==> config.mk <==
export PLATFORM = asap7
export DESIGN_NAME = serial_a_paralelo_flat
export DESIGN_NICKNAME = d
export VERILOG_FILES = /design/src/rtl/serial_a_paralelo_pkg.sv /design/src/rtl/serial_a_paralelo_if.sv /design/src/rtl/serial_a_paralelo_sync.sv /design/src/rtl/serial_a_paralelo.sv /design/src/flat_wrapper.sv
export SDC_FILE = /design/constraint.sdc
export NUM_CORES = 1
export LEC_CHECK = 0
export BUFFER_PORTS_ARGS = -buffer_cell BUFx2_ASAP7_75t_R
export CORE_UTILIZATION = 45
export CORNER = BC
export DETAILED_ROUTE_END_ITERATION = 7
export PLACE_DENSITY = 0.78
export SYNTH_ARGS = -nofsm -noshare
export SYNTH_HDL_FRONTEND = slang
export SYNTH_HIERARCHICAL = 1
export SYNTH_MINIMUM_KEEP_SIZE = 0
export SYNTH_SLANG_ARGS = --single-unit
==> constraint.sdc <==
# times in ps, capacitances in fF
create_clock -name clk_32f -period 180 [get_ports clk_32f]
set_input_delay 18 -clock clk_32f [delete_from_list [all_inputs] [get_ports clk_32f]]
set_output_delay 18 -clock clk_32f [all_outputs]
set_load 1 [all_outputs]
==> src/rtl/serial_a_paralelo_pkg.sv <==
// Shared definitions for the receive-side serial-to-parallel front end.
package serial_pkg;

    localparam logic [7:0]  COM_CHAR       = 8'hBC;
    localparam int unsigned SYNC_COUNT_DEF = 4;
    localparam int unsigned BYTE_W         = 8;
    localparam int unsigned BIT_CNT_W      = 3;
    localparam int unsigned COM_CNT_W      = 4;

    typedef enum logic [0:0] {
        SEARCH = 1'b0,
        ACTIVE = 1'b1
    } state_t;

    function automatic logic is_com(input logic [BYTE_W-1:0] b);
        return (b == COM_CHAR);
    endfunction

endpackage

==> src/rtl/serial_a_paralelo_if.sv <==
// Serial input / parallel output bundle of the serial-to-parallel converter.
interface serial_a_paralelo_if;
    import serial_pkg::*;

    logic              data_in;
    logic [BYTE_W-1:0] data_out;
    logic              valid_out;
    logic              byte_strobe;
    logic              active;

    modport master (
        output data_in,
        input  data_out,
        input  valid_out,
        input  byte_strobe,
        input  active
    );

    modport slave (
        input  data_in,
        output data_out,
        output valid_out,
        output byte_strobe,
        output active
    );
endinterface

==> src/rtl/serial_a_paralelo_sync.sv <==
// COM run counter and SEARCH/ACTIVE lock FSM, evaluated on byte boundaries.
module com_sync_counter
    import serial_pkg::*;
#(
    parameter int unsigned SYNC_COUNT = SYNC_COUNT_DEF
) (
    input  logic              clk_32f,
    input  logic              reset_L,
    input  logic [BYTE_W-1:0] rx_byte,
    input  logic              byte_done,
    output logic              active
);

    localparam logic [COM_CNT_W-1:0] SYNC_TARGET = COM_CNT_W'(SYNC_COUNT);

    state_t               state;
    logic [COM_CNT_W-1:0] com_cnt;
    logic [COM_CNT_W-1:0] com_cnt_inc;

    assign com_cnt_inc = com_cnt + COM_CNT_W'(1);
    assign active      = (state == ACTIVE);

    // Count consecutive COM bytes while searching; lock once the run is long enough.
    always_ff @(posedge clk_32f or negedge reset_L) begin
        if (!reset_L) begin
            state   <= SEARCH;
            com_cnt <= '0;
        end else if (byte_done && state == SEARCH) begin
            if (is_com(rx_byte)) begin
                com_cnt <= com_cnt_inc;
                if (com_cnt_inc == SYNC_TARGET)
                    state <= ACTIVE;
            end else begin
                com_cnt <= '0;
            end
        end
    end

endmodule

==> src/rtl/serial_a_paralelo.sv <==
// MSB-first serial-to-parallel converter with COM-run lock detection.
module serial_a_paralelo
    import serial_pkg::*;
#(
    parameter int unsigned SYNC_COUNT = SYNC_COUNT_DEF
) (
    input  logic              clk_32f,
    input  logic              reset_L,
    serial_a_paralelo_if.slave bus
);

    logic [BYTE_W-1:0]    sr;
    logic [BIT_CNT_W-1:0] bit_cnt;
    logic                 byte_done;
    logic [BYTE_W-1:0]    rx_byte;
    logic                 active;
    logic [BYTE_W-1:0]    data_q;
    logic                 valid_q;
    logic                 strobe_q;

    assign byte_done = (bit_cnt == BIT_CNT_W'(BYTE_W - 1));
    assign rx_byte   = {sr[BYTE_W-2:0], bus.data_in};

    // Shift in one bit per clock; framing is fixed by reset release.
    always_ff @(posedge clk_32f or negedge reset_L) begin
        if (!reset_L) begin
            sr      <= '0;
            bit_cnt <= '0;
        end else begin
            sr      <= rx_byte;
            bit_cnt <= bit_cnt + BIT_CNT_W'(1);
        end
    end

    com_sync_counter #(
        .SYNC_COUNT(SYNC_COUNT)
    ) u_sync (
        .clk_32f  (clk_32f),
        .reset_L  (reset_L),
        .rx_byte  (rx_byte),
        .byte_done(byte_done),
        .active   (active)
    );

    // Output byte and valid flag; uses the pre-edge lock state so the locking COM stays invalid.
    always_ff @(posedge clk_32f or negedge reset_L) begin
        if (!reset_L) begin
            data_q   <= '0;
            valid_q  <= 1'b0;
            strobe_q <= 1'b0;
        end else begin
            strobe_q <= byte_done;
            if (byte_done) begin
                if (active && !is_com(rx_byte)) begin
                    data_q  <= rx_byte;
                    valid_q <= 1'b1;
                end else begin
                    valid_q <= 1'b0;
                end
            end
        end
    end

    assign bus.data_out    = data_q;
    assign bus.valid_out   = valid_q;
    assign bus.byte_strobe = strobe_q;
    assign bus.active      = active;

endmodule

==> src/flat_wrapper.sv <==
// flat-port wrapper written by rule: the top's interface ports become plain ports
module serial_a_paralelo_flat import serial_pkg::*;
#(
    parameter int unsigned SYNC_COUNT = SYNC_COUNT_DEF
)
  (clk_32f, reset_L, bus_data_in, bus_data_out, bus_valid_out, bus_byte_strobe, bus_active);
  serial_a_paralelo_if bus_i ();
  input  logic clk_32f;
  input  logic reset_L;
  input wire logic [$bits(bus_i.data_in)-1:0] bus_data_in;
  output wire logic [$bits(bus_i.data_out)-1:0] bus_data_out;
  output wire logic [$bits(bus_i.valid_out)-1:0] bus_valid_out;
  output wire logic [$bits(bus_i.byte_strobe)-1:0] bus_byte_strobe;
  output wire logic [$bits(bus_i.active)-1:0] bus_active;
  assign bus_i.data_in = bus_data_in;
  assign bus_data_out = bus_i.data_out;
  assign bus_valid_out = bus_i.valid_out;
  assign bus_byte_strobe = bus_i.byte_strobe;
  assign bus_active = bus_i.active;
  serial_a_paralelo #(.SYNC_COUNT(SYNC_COUNT)) u_core (.clk_32f(clk_32f), .reset_L(reset_L), .bus(bus_i));
endmodule
# Word-level counts from Yosys, hierarchy flattened
# Index checks and enable logic that the tools add are counted.
[word_totals] input_bits=3 regBits=25 out_inout_bits=11
[classes] muxes=2 n_eq_ne=3 n_bitwise=1 n_reduce_logical=5 addsub=2
[op_table] operator="== test 8 bit, second input constant" n=1
[op_table] operator="adder 4 x 1 -> 4 bit, second input constant" n=1
[op_table] operator="== test 4 x 3 -> 1 bit, second input constant" n=1
[op_table] operator="2-to-1 mux 4 bit" n=1
[op_table] operator="adder 3 x 1 -> 3 bit, second input constant" n=1
[op_table] operator="== test 3 bit, second input constant" n=1
[op_table] operator="AND reduction 3 bit" n=1
[op_table] operator="logical AND 1 bit" n=2
[op_table] operator="AND reduction 2 bit" n=1
[op_table] operator="zero test 1 bit" n=1
[op_table] operator="2-to-1 mux 1 bit" n=1
[op_table] operator="NOT 1 bit" n=1

# Logic depth before layout (Yosys ltp)
# Gate-level depths: netlist (run 1).
[logic_depth] ltp_word=4 mapped_depth=5 ltp_nobuf=5

# Cells and area by module
# Netlist (run 1), hierarchy kept.
[modules_own_cells] module="serial_a_paralelo" area_each_um2=11.197 cells_per_inst=64 instances=1
[modules_own_cells] module="com_sync_counter" area_each_um2=3.937 cells_per_inst=28 instances=1

# Worst setup path after synthesis (run 1)
# OpenSTA, ideal clock, no wires.
[synth_path] kind="register -> register" startpoint="reg u_core.bit_cnt[0]" endpoint="reg u_core.u_sync.com_cnt[3]" n_path_buf=0 synth_period_minus_slack_ps=183.3 stages_incl_launch_ff=6 slack_ps=-3.3 arrival_ps=168.6 path_cell_list="DFFASRHQNx1 -> NOR3x1 -> NAND2x1 -> OR4x1 -> XOR2x2 -> OA21x2"
[synth_via] elab_chain_len=2
[synth_rtl] item="from (decl)" line_no="serial_a_paralelo.sv:13" source="logic [BIT_CNT_W-1:0] bit_cnt;"
[synth_rtl] item="from (signal assigned)" line_no="serial_a_paralelo.sv:31" source="bit_cnt <= bit_cnt + BIT_CNT_W'(1);"
[synth_rtl] item="== test 3 bit" line_no="serial_a_paralelo.sv:21" source="assign byte_done = (bit_cnt == BIT_CNT_W'(BYTE_W - 1));"
[synth_rtl] item="via u_core.byte_done" line_no="serial_a_paralelo.sv:14" source="logic byte_done;"
[synth_rtl] item="logical AND 1 bit" line_no="serial_a_paralelo_sync.sv:28" source="end else if (byte_done && state == SEARCH) begin"
[synth_rtl] item="to (signal assigned)" line_no="serial_a_paralelo_sync.sv:30" source="com_cnt <= com_cnt_inc;"
[synth_rtl] item="to (decl)" line_no="serial_a_paralelo_sync.sv:17" source="logic [COM_CNT_W-1:0] com_cnt;"
# The timed path passes the listed nets, and every way through them passes these cells.
# A chain may end at the register's enable or synchronous reset.

# Worst setup path after layout (run 1)
[layout_path] startpoint="reg u_core.sr[2]" endpoint="reg u_core.u_sync.com_cnt[1]"
[layout_via] elab_chain_len=2
[layout_rtl] item="from (decl)" line_no="serial_a_paralelo.sv:12" source="logic [BYTE_W-1:0] sr;"
[layout_rtl] item="from (signal assigned)" line_no="serial_a_paralelo.sv:30" source="sr <= rx_byte;"
[layout_rtl] item="== test 8 bit" line_no="serial_a_paralelo_pkg.sv:16" source="return (b == COM_CHAR);"
[layout_rtl] item="2-to-1 mux 4 bit" line_no="serial_a_paralelo_sync.sv:29" source="if (is_com(rx_byte)) begin"
# No other way between the ends.

==> flow_metrics.env, run 1 <==
export IMPL_wl_um=228
export IMPL_place_inst=173
export IMPL_finalNetCount=143
export IMPL_post_place_ws_ps=11.1
export IMPL_cts_buffers=3
export IMPL_cts_buffer_depth=2
export IMPL_clk_pin_slew_ps=28
export IMPL_fmax_mhz=5720
export IMPL_min_path_type="input port to register"
export IMPL_worst_slack_ps=5.14
export IMPL_final_cells=181
export IMPL_peakVddDrop_v=0.00688
export IMPL_grt_max_degree=26
export IMPL_core_um2=32.5
export IMPL_via_count=930
export IMPL_cellPowerDensity_nw_per_um2=12600
export IMPL_grt_pass1_vias=884
export IMPL_viasPerCell=5.14
export IMPL_syn_inst=92
export IMPL_power_leakage_uw=0.00886
export IMPL_first_pass_iters=2
export IMPL_drt_wirelength_per_cell_um=1.26
export IMPL_detail_route_antenna_nets=0
export IMPL_dp_hpwl_um=173
export IMPL_synth_most_common_cell="DFFASRHQNx1"
export IMPL_status="finished clean"
export IMPL_synth_ff_type="DFFASRHQNx1"
export IMPL_diodes=0
export IMPL_synth_seq_cells=25
export IMPL_path_class="register to register"
export IMPL_yosysUniqueCellTypes=22
export IMPL_cap_violations=0
export IMPL_ios=14
export IMPL_cts_sinks=25
export IMPL_regArea_um2=9.48
export IMPL_endpoint_kind="register"
export IMPL_clk_latency_ps=35
export IMPL_gp_congestion=0.470
export IMPL_h_tree_depth=1
export IMPL_postCtsSetupBuffers=0
export IMPL_synthToLayoutAreaGrowth_pct=26.2
export IMPL_synth_async_reset_ratio_pct=100
export IMPL_dieArea_um2=60.8
export IMPL_ys_top_cells_by_count="DFFASRHQNx1, INVx1, AO21x1"
export IMPL_ys_top_cells_by_area="DFFASRHQNx1, OA21x2, AO21x1"
export IMPL_tns_ps=0
export IMPL_setup_viol=0
export IMPL_finalMaxSlewViolations=0
export IMPL_drive_gt1_share_pct=32.4
export IMPL_grt_first_pass_wirelength_um=389
export IMPL_rows=21
export IMPL_cp_start_kind="register"
export IMPL_root_buffer="BUFx2"
export IMPL_drt_iter0_markers=33
export IMPL_crit_required_ps=203
export IMPL_fin_crit_sh_pct=97.1
export IMPL_avgSynthCellArea_um2=0.165
export IMPL_nFillCells=165
export IMPL_yosysSeqAreaShare_pct=62.6
export IMPL_die_h_um=7.80
export IMPL_max_slew_margin_rel_pct=74.5
export IMPL_numPortBuffers=13
export IMPL_grt_ovfl_total=0
export IMPL_track_usage_pct=5.02
export IMPL_skew_ps=2.80
export IMPL_start_util_pct=46.6
export IMPL_multi_input_area_um2=4.48
export IMPL_yosysTopAreaCellShare_pct=62.6
export IMPL_min_period_ps=175
export IMPL_arrival_ps=198
export IMPL_finalHoldViolCount=0
export IMPL_synth_top_area_cell="DFFASRHQNx1"
export IMPL_crit_fanout=6
export IMPL_ys_warnings_count=34
export IMPL_die_width_um=7.80
export IMPL_tightest_slew_ps=81.6
export IMPL_rsz0062_at_grt="no"
export IMPL_cts_tree="done"
export IMPL_netlist_area_um2=15.1
export IMPL_post_route_drc_count=0
[what timing repair did]
item / CTS / global route
hold buffers: 3 / 1
hold endpoints to repair: 27 / 6
resized for setup: 0 / 0
[layout by cell type, fill, tap and decap left out, types with 2 or more instances in the layout]
cell / n
OR4x1: 2
XOR2x2: 2
OA21x2: 10
NAND2x1: 3
INVx1: 19
AO21x1: 11
BUFx3: 4
DFFASRHQNx1: 25
INVx2: 2
AND4x2: 2
TIEHIx1: 25
NOR2x1: 3
BUFx2: 21
[power by group]
group | switching [µW] | internal (µW)
clock | 58.6 | 29.9
combinational | 13.4 | 3.39
sequential | 1.75 | 133
total | 73.8 | 166
[worst max-delay path, cell delays in order (launching register included)]
cell,delay [ps]
DFFASRHQNx1,47
INVx1,15
AND4x1,23
AND4x2,33
AND5x1,31
AO21x2,13
[through the flow]
stage | power, µW | instance area [µm²] | util, % | hold slack (ps)
6_report | 240 | 19.1 | 58.9 | 7.71
5_1_grt | 250 | 19.1 | 58.9 | 6.32
4_1_cts | 241 | 19.0 | 58.6 | 1.41
3_5_place_dp | 153 | 18.5 | 57.1 | 23.3
3_3_place_gp | 153 | 18.5 | 57.1 | 23.1
2_1_floorplan | 147 | 16.1 | - | 1.10
[sequential cells by signal, summed over array words and instances, names as in the netlist]
name	cells
u_core/u_sync/active	1
u_core/bus.data_out	8
u_core/bus.byte_strobe	1
u_core/bit_cnt	3
u_core/bus.valid_out	1
u_core/sr	7
u_core/u_sync/com_cnt	4
[area by class of cell]
class | count | share of cell area, %
Sequential cell | 25 | 49.6
Multi-Input combinational cell | 43 | 23.4
Timing Repair Buffer | 21 | 8.32
Tap cell | 42 | 6.41
Tie cell | 25 | 5.73
Inverter | 21 | 4.96
Clock buffer | 4 | 1.53
[final timing paths]
kind                                         from                                   end  slack, ps  cells past startpoint
setup / recovery           u_core/sr[2]$_DFF_PN0_  u_core/u_sync/com_cnt[1]$_DFFE_PN0P_          5                      5
hold reg to reg            u_core/sr[0]$_DFF_PN0_                u_core/sr[1]$_DFF_PN0_         37                      1
hold / removal                        bus_data_in                u_core/sr[0]$_DFF_PN0_          8                      3
setup reg to reg           u_core/sr[2]$_DFF_PN0_  u_core/u_sync/com_cnt[1]$_DFFE_PN0P_          5                      5
max in group asynchronous                 reset_L  u_core/u_sync/com_cnt[1]$_DFFE_PN0P_        147                      3
min in group asynchronous                 reset_L           u_core/bit_cnt[1]$_DFF_PN0_         10                      3
[routing by layer]
metal / wire length, µm / vias to the layer above / track usage (%)
M1: - / 363 / -
M6: 0 / 0 / 0
M4: 18 / 8 / 0.770
M2: 80 / 505 / 11.2
M3: 119 / 54 / 10.2
M5: 9 / 0 / 2.47
M7: 0 / - / 0
[cell families after synthesis]
family | synth area share [%]
DFF | 62.6
AOI/OAI and AO/OA | 15.3
buffers and inverters | 7.23
and+or+nand+nor | 12.1
xor gates and xnor gates | 2.12
other | 0.578
Power figures use the tool's default switching activity.
==> run 2, diff against run 1 <==
SYNTH_HIERARCHICAL = not set   (was 1)
SYNTH_MINIMUM_KEEP_SIZE = not set   (was 0)
==> flow_metrics.env, run 2 <==
export IMPL_tns_ps=0
export IMPL_drt_wirelength_per_cell_um=1.31
export IMPL_clk_latency_ps=37
export IMPL_ys_top_cells_by_area="DFFASRHQNx1, AOI21x1, INVx1"
export IMPL_yosysSeqAreaShare_pct=60.4
export IMPL_final_cells=180
export IMPL_die_h_um=7.91
export IMPL_synth_top_area_cell="DFFASRHQNx1"
export IMPL_dp_hpwl_um=181
export IMPL_power_leakage_uw=0.00871
export IMPL_min_period_ps=169
export IMPL_drt_iter0_markers=26
export IMPL_h_tree_depth=1
export IMPL_peakVddDrop_v=0.00799
export IMPL_cap_violations=0
export IMPL_syn_inst=92
export IMPL_start_util_pct=47.5
export IMPL_arrival_ps=192
export IMPL_mostFrequentLayoutCells="DFFASRHQNx1, TIEHIx1, BUFx2"
export IMPL_fin_crit_sh_pct=94.0
export IMPL_synth_ff_type="DFFASRHQNx1"
export IMPL_grt_max_degree=26
export IMPL_grt_pass1_vias=874
export IMPL_cellPowerDensity_nw_per_um2=14500
export IMPL_rsz0062_at_grt="no"
export IMPL_track_usage_pct=5.10
export IMPL_largest_reg_flops=8
export IMPL_numPortBuffers=13
export IMPL_cts_tree="done"
export IMPL_synth_most_common_cell="DFFASRHQNx1"
export IMPL_clk_pin_slew_ps=29
export IMPL_place_inst=172
export IMPL_setup_viol=0
export IMPL_max_slew_margin_rel_pct=75.2
export IMPL_fmax_mhz=5910
export IMPL_skew_ps=3.88
export IMPL_crit_fanout=9
export IMPL_ios=14
export IMPL_wl_um=235
export IMPL_path_class="register to register"
export IMPL_avgSynthCellArea_um2=0.171
export IMPL_crit_required_ps=203
export IMPL_detail_route_antenna_nets=0
export IMPL_cts_sinks=25
export IMPL_grt_ovfl_total=0
export IMPL_diodes=0
export IMPL_fin_util_pct=59.0
export IMPL_core_um2=33.1
export IMPL_ys_warnings_count=1
export IMPL_synthToLayoutAreaGrowth_pct=24.2
export IMPL_dieArea_um2=62.5
export IMPL_synth_async_reset_ratio_pct=100
export IMPL_postCtsSetupBuffers=0
export IMPL_ys_top_cells_by_count="DFFASRHQNx1, INVx1, AOI21x1"
export IMPL_yosysTopAreaCellShare_pct=60.4
export IMPL_min_path_type="input port to register"
export IMPL_grt_first_pass_wirelength_um=392
export IMPL_netlist_area_um2=15.7
export IMPL_root_buffer="BUFx2"
export IMPL_rows=21
export IMPL_cp_start_kind="register"
export IMPL_tightest_slew_ps=79.3
export IMPL_first_pass_iters=2
export IMPL_finalNetCount=142
export IMPL_post_route_drc_count=0
export IMPL_via_count=931
export IMPL_die_width_um=7.91
export IMPL_endpoint_kind="register"
export IMPL_cts_buffers=3
export IMPL_total_power_uw=283
export IMPL_synth_seq_cells=25
export IMPL_cts_buffer_depth=2
export IMPL_gp_congestion=0.473
export IMPL_drive_gt1_share_pct=32.6
export IMPL_viasPerCell=5.17
export IMPL_finalMaxSlewViolations=0
export IMPL_yosysUniqueCellTypes=23
export IMPL_status="finished clean"
export IMPL_finalHoldViolCount=0
run 2: cell type report:
cell class              count  area, µm²
repair buffers             20       1.50
inverters                  20      0.933
clock buffers               4      0.292
multi-input cells          44       4.99
flip-flops and latches     25       9.48
tie cells                  25       1.09
fillers                   178       13.6
well taps                  42       1.22
run 2: metrics by stage:
stage               area [µm²]  hold slack (ps)  setup WS [ps]
finish                    19.5             4.41           10.8
CTS                       19.4            0.725           11.8
global placement          18.9             21.2           20.5
detailed placement        18.9             21.6           17.8
global route              19.5             3.27           6.64
floorplan                 16.8             1.10           22.0
run 2: power breakdown:
group	switching [µW]	leakage, µW	internal [µW]
Sequential	5.42	0.00295	164
Clock	60.1	0.000174	29.9
Combinational	15.6	0.00559	8.33
run 2: worst paths after layout:
kind / start / to / slack, ps / cells after the start
worst min register to register: u_core.sr[5]$_DFF_PN0_ / u_core.sr[6]$_DFF_PN0_ / 36 / 1
worst max-delay path: u_core.bit_cnt[0]$_DFF_PN0_ / u_core.bus.data_out[3]$_DFFE_PN0P_ / 11 / 5
min in group asynchronous: reset_L / u_core.sr[3]$_DFF_PN0_ / 9 / 3
max in group asynchronous: reset_L / u_core.u_sync.active$_DFFE_PN0P_ / 149 / 3
worst max register to register: u_core.bit_cnt[0]$_DFF_PN0_ / u_core.bus.data_out[3]$_DFFE_PN0P_ / 11 / 5
worst min-delay path: bus_data_in / u_core.sr[0]$_DFF_PN0_ / 4 / 3
run 2: kinds of logic after synthesis:
family | synth area share, %
and+or+nand+nor | 12.5
AOI/OAI and AO/OA | 18.2
other | 0.279
xor gates and xnor gates | 1.02
DFF | 60.4
buffers and inverters | 7.61
run 2: worst max-delay path: stages, from the launching register on:
cell	delay [ps]
DFFASRHQNx1	62
NOR3x2	16
AND2x4	21
OAI21x1	19
BUFx3	25
AOI21x1	10
run 2: what timing repair did:
item	CTS	global route
hold buffers	3	1
hold endpoints to repair	26	4
resized for setup	0	0
run 2: layer usage:
metal	wire length [µm]	GRT usage, %	share of wire (%)
M2	92	11.0	39
M5	10	2.64	4.3
M7	0	0	0
M4	16	1.58	6.8
M3	115	9.99	49
M6	0	0	0
==> run 3, diff against run 2 <==
CORE_UTILIZATION = 51   (was 45)
GPL_TIMING_DRIVEN = 0   (was not set)
PLACE_DENSITY = 0.85   (was 0.78)
==> flow_metrics.env, run 3 (same netlist as run 2, synthesis figures left out) <==
export IMPL_setup_viol=0
export IMPL_wl_m3_um=123
export IMPL_synthToLayoutAreaGrowth_pct=23.4
export IMPL_clk_latency_ps=35
export IMPL_drt_iter0_markers=15
export IMPL_max_slew_margin_rel_pct=72.7
export IMPL_grt_use_m4_pct=1.44
export IMPL_wl_m4_um=17
export IMPL_cap_violations=0
export IMPL_diodes=0
export IMPL_final_cells=176
export IMPL_arrival_ps=195
export IMPL_via_count=930
export IMPL_fin_crit_sh_pct=95.5
export IMPL_peakVddDrop_v=0.00738
export IMPL_cellPowerDensity_nw_per_um2=14500
export IMPL_root_buffer="BUFx2"
export IMPL_crit_fanout=9
export IMPL_post_route_drc_count=0
export IMPL_tightest_slew_ps=87.2
export IMPL_violations="negative hold slack"
export IMPL_viasPerCell=5.28
export IMPL_min_path_type="input port to asynchronous set/reset pin"
export IMPL_tns_ps=0
export IMPL_cts_buffer_depth=2
export IMPL_rows=20
export IMPL_grtUsagem3_pct=11.5
export IMPL_h_tree_depth=1
export IMPL_ios=14
export IMPL_fmax_mhz=5820
export IMPL_cp_start_kind="register"
export IMPL_grt_pass1_vias=919
export IMPL_clk_pin_slew_ps=28
export IMPL_r2r_start="u_core.sr[0]$_DFF_PN0_"
export IMPL_dp_hpwl_um=178
export IMPL_nFillCells=164
export IMPL_reg2reg_slack_ps=8
export IMPL_core_um2=29.7
export IMPL_wl_m2_um=83
export IMPL_skew_ps=3.07
export IMPL_finalHoldViolCount=3
export IMPL_wl_um=232
export IMPL_detail_route_antenna_nets=0
export IMPL_gp_congestion=0.468
export IMPL_cts_tree="done"
export IMPL_drt_wirelength_per_cell_um=1.32
export IMPL_reg2reg_to="u_core.bus.data_out[0]$_DFFE_PN0P_"
export IMPL_rsz0062_at_grt="no"
export IMPL_track_usage_pct=5.49
export IMPL_grt_max_degree=26
export IMPL_numPortBuffers=13
export IMPL_grt_ovfl_total=0
export IMPL_start_util_pct=52.8
export IMPL_first_pass_iters=2
export IMPL_cts_sinks=25
export IMPL_place_inst=169
export IMPL_mostFrequentLayoutCells="DFFASRHQNx1, TIEHIx1, BUFx2"
export IMPL_grt_first_pass_wirelength_um=410
export IMPL_status="finished, violations left"
export IMPL_postCtsSetupBuffers=0
export IMPL_grt_util_m2_pct=11.8
export IMPL_die_width_um=7.55
export IMPL_finalMaxSlewViolations=0
export IMPL_finalNetCount=140
export IMPL_endpoint_kind="register"
export IMPL_rr_worst_depth=5
export IMPL_power_leakage_uw=0.00877
export IMPL_drive_gt1_share_pct=31.6
export IMPL_crit_required_ps=203
export IMPL_die_h_um=7.55
export IMPL_busiest_layer="M2"
export IMPL_min_period_ps=172
export IMPL_dieArea_um2=57.0
export IMPL_hold_ws_ps=-2.47
export IMPL_path_class="register to register"
export IMPL_cts_buffers=3
export IMPL_largest_reg_flops=8
-- run 3: changes by cell type in the layout (fill, tap and decap cells not counted), sizes merged --
cell  previous run  this run
BUF             24        22
-- run 3: routing by layer --
layer,vias up,share of wire [%]
M7,-,0
M2,520,36
M5,0,3.0
M1,355,-
M6,0,0
M4,10,7.3
M3,45,53
-- run 3: what timing repair did --
action,CTS,global route
hold buffers,3,0
endpoints found under the hold margin,26,0
resized for setup,0,0
-- run 3: area by class of cell --
cell class | count | area, µm² | area share (%)
multi-input combinational | 44 | 4.99 | 25.7
clock buffer | 4 | 0.292 | 1.50
tap | 40 | 1.17 | 6.02
sequential | 25 | 9.48 | 48.9
inverter | 20 | 0.933 | 4.82
buffer | 2 | 0.262 | 1.35
tie | 25 | 1.09 | 5.64
timing repair buffer | 16 | 1.17 | 6.02
-- run 3: worst max path at each step --
stage / start / slack (ps) / cells after the start / end
finish: u_core.sr[0]$_DFF_PN0_ / 8 / 5 / u_core.bus.data_out[0]$_DFFE_PN0P_
global route: u_core.sr[2]$_DFF_PN0_ / 3 / 4 / u_core.bus.data_out[0]$_DFFE_PN0P_
CTS: u_core.sr[0]$_DFF_PN0_ / 9 / 5 / u_core.bus.data_out[0]$_DFFE_PN0P_
detailed placement: u_core.sr[5]$_DFF_PN0_ / 12 / 5 / u_core.bus.data_out[0]$_DFFE_PN0P_
global placement: u_core.sr[0]$_DFF_PN0_ / 14 / 5 / u_core.bus.data_out[0]$_DFFE_PN0P_
floorplan: u_core.sr[0]$_DFF_PN0_ / 22 / 5 / u_core.bus.data_out[0]$_DFFE_PN0P_
-- run 3: critical path: stages, from the launching register on --
cell and delay [ps]:
DFFASRHQNx1 51, INVx3 6, OR4x1 27, BUFx6f 17
OAI21x1 35, AO21x1 22
-- run 3: power breakdown --
part	switching, µW	total (µW)	internal (µW)
logic	15.7	24.5	8.81
clock network	58.0	87.8	29.9
registers	5.33	169	164
total	79.0	282	203
-- run 3: stage by stage --
stage	total power, µW	setup slack [ps]	hold WS [ps]	instance area [µm²]	util, %
floorplan	186	22.0	1.10	16.8	-
global placement	196	14.1	21.0	18.9	63.4
detailed placement	197	11.6	21.1	18.9	63.4
CTS	284	8.72	1.08	19.4	65.1
global route	290	3.32	0.192	19.4	65.1
finish	282	8.07	-2.47	19.4	65.1
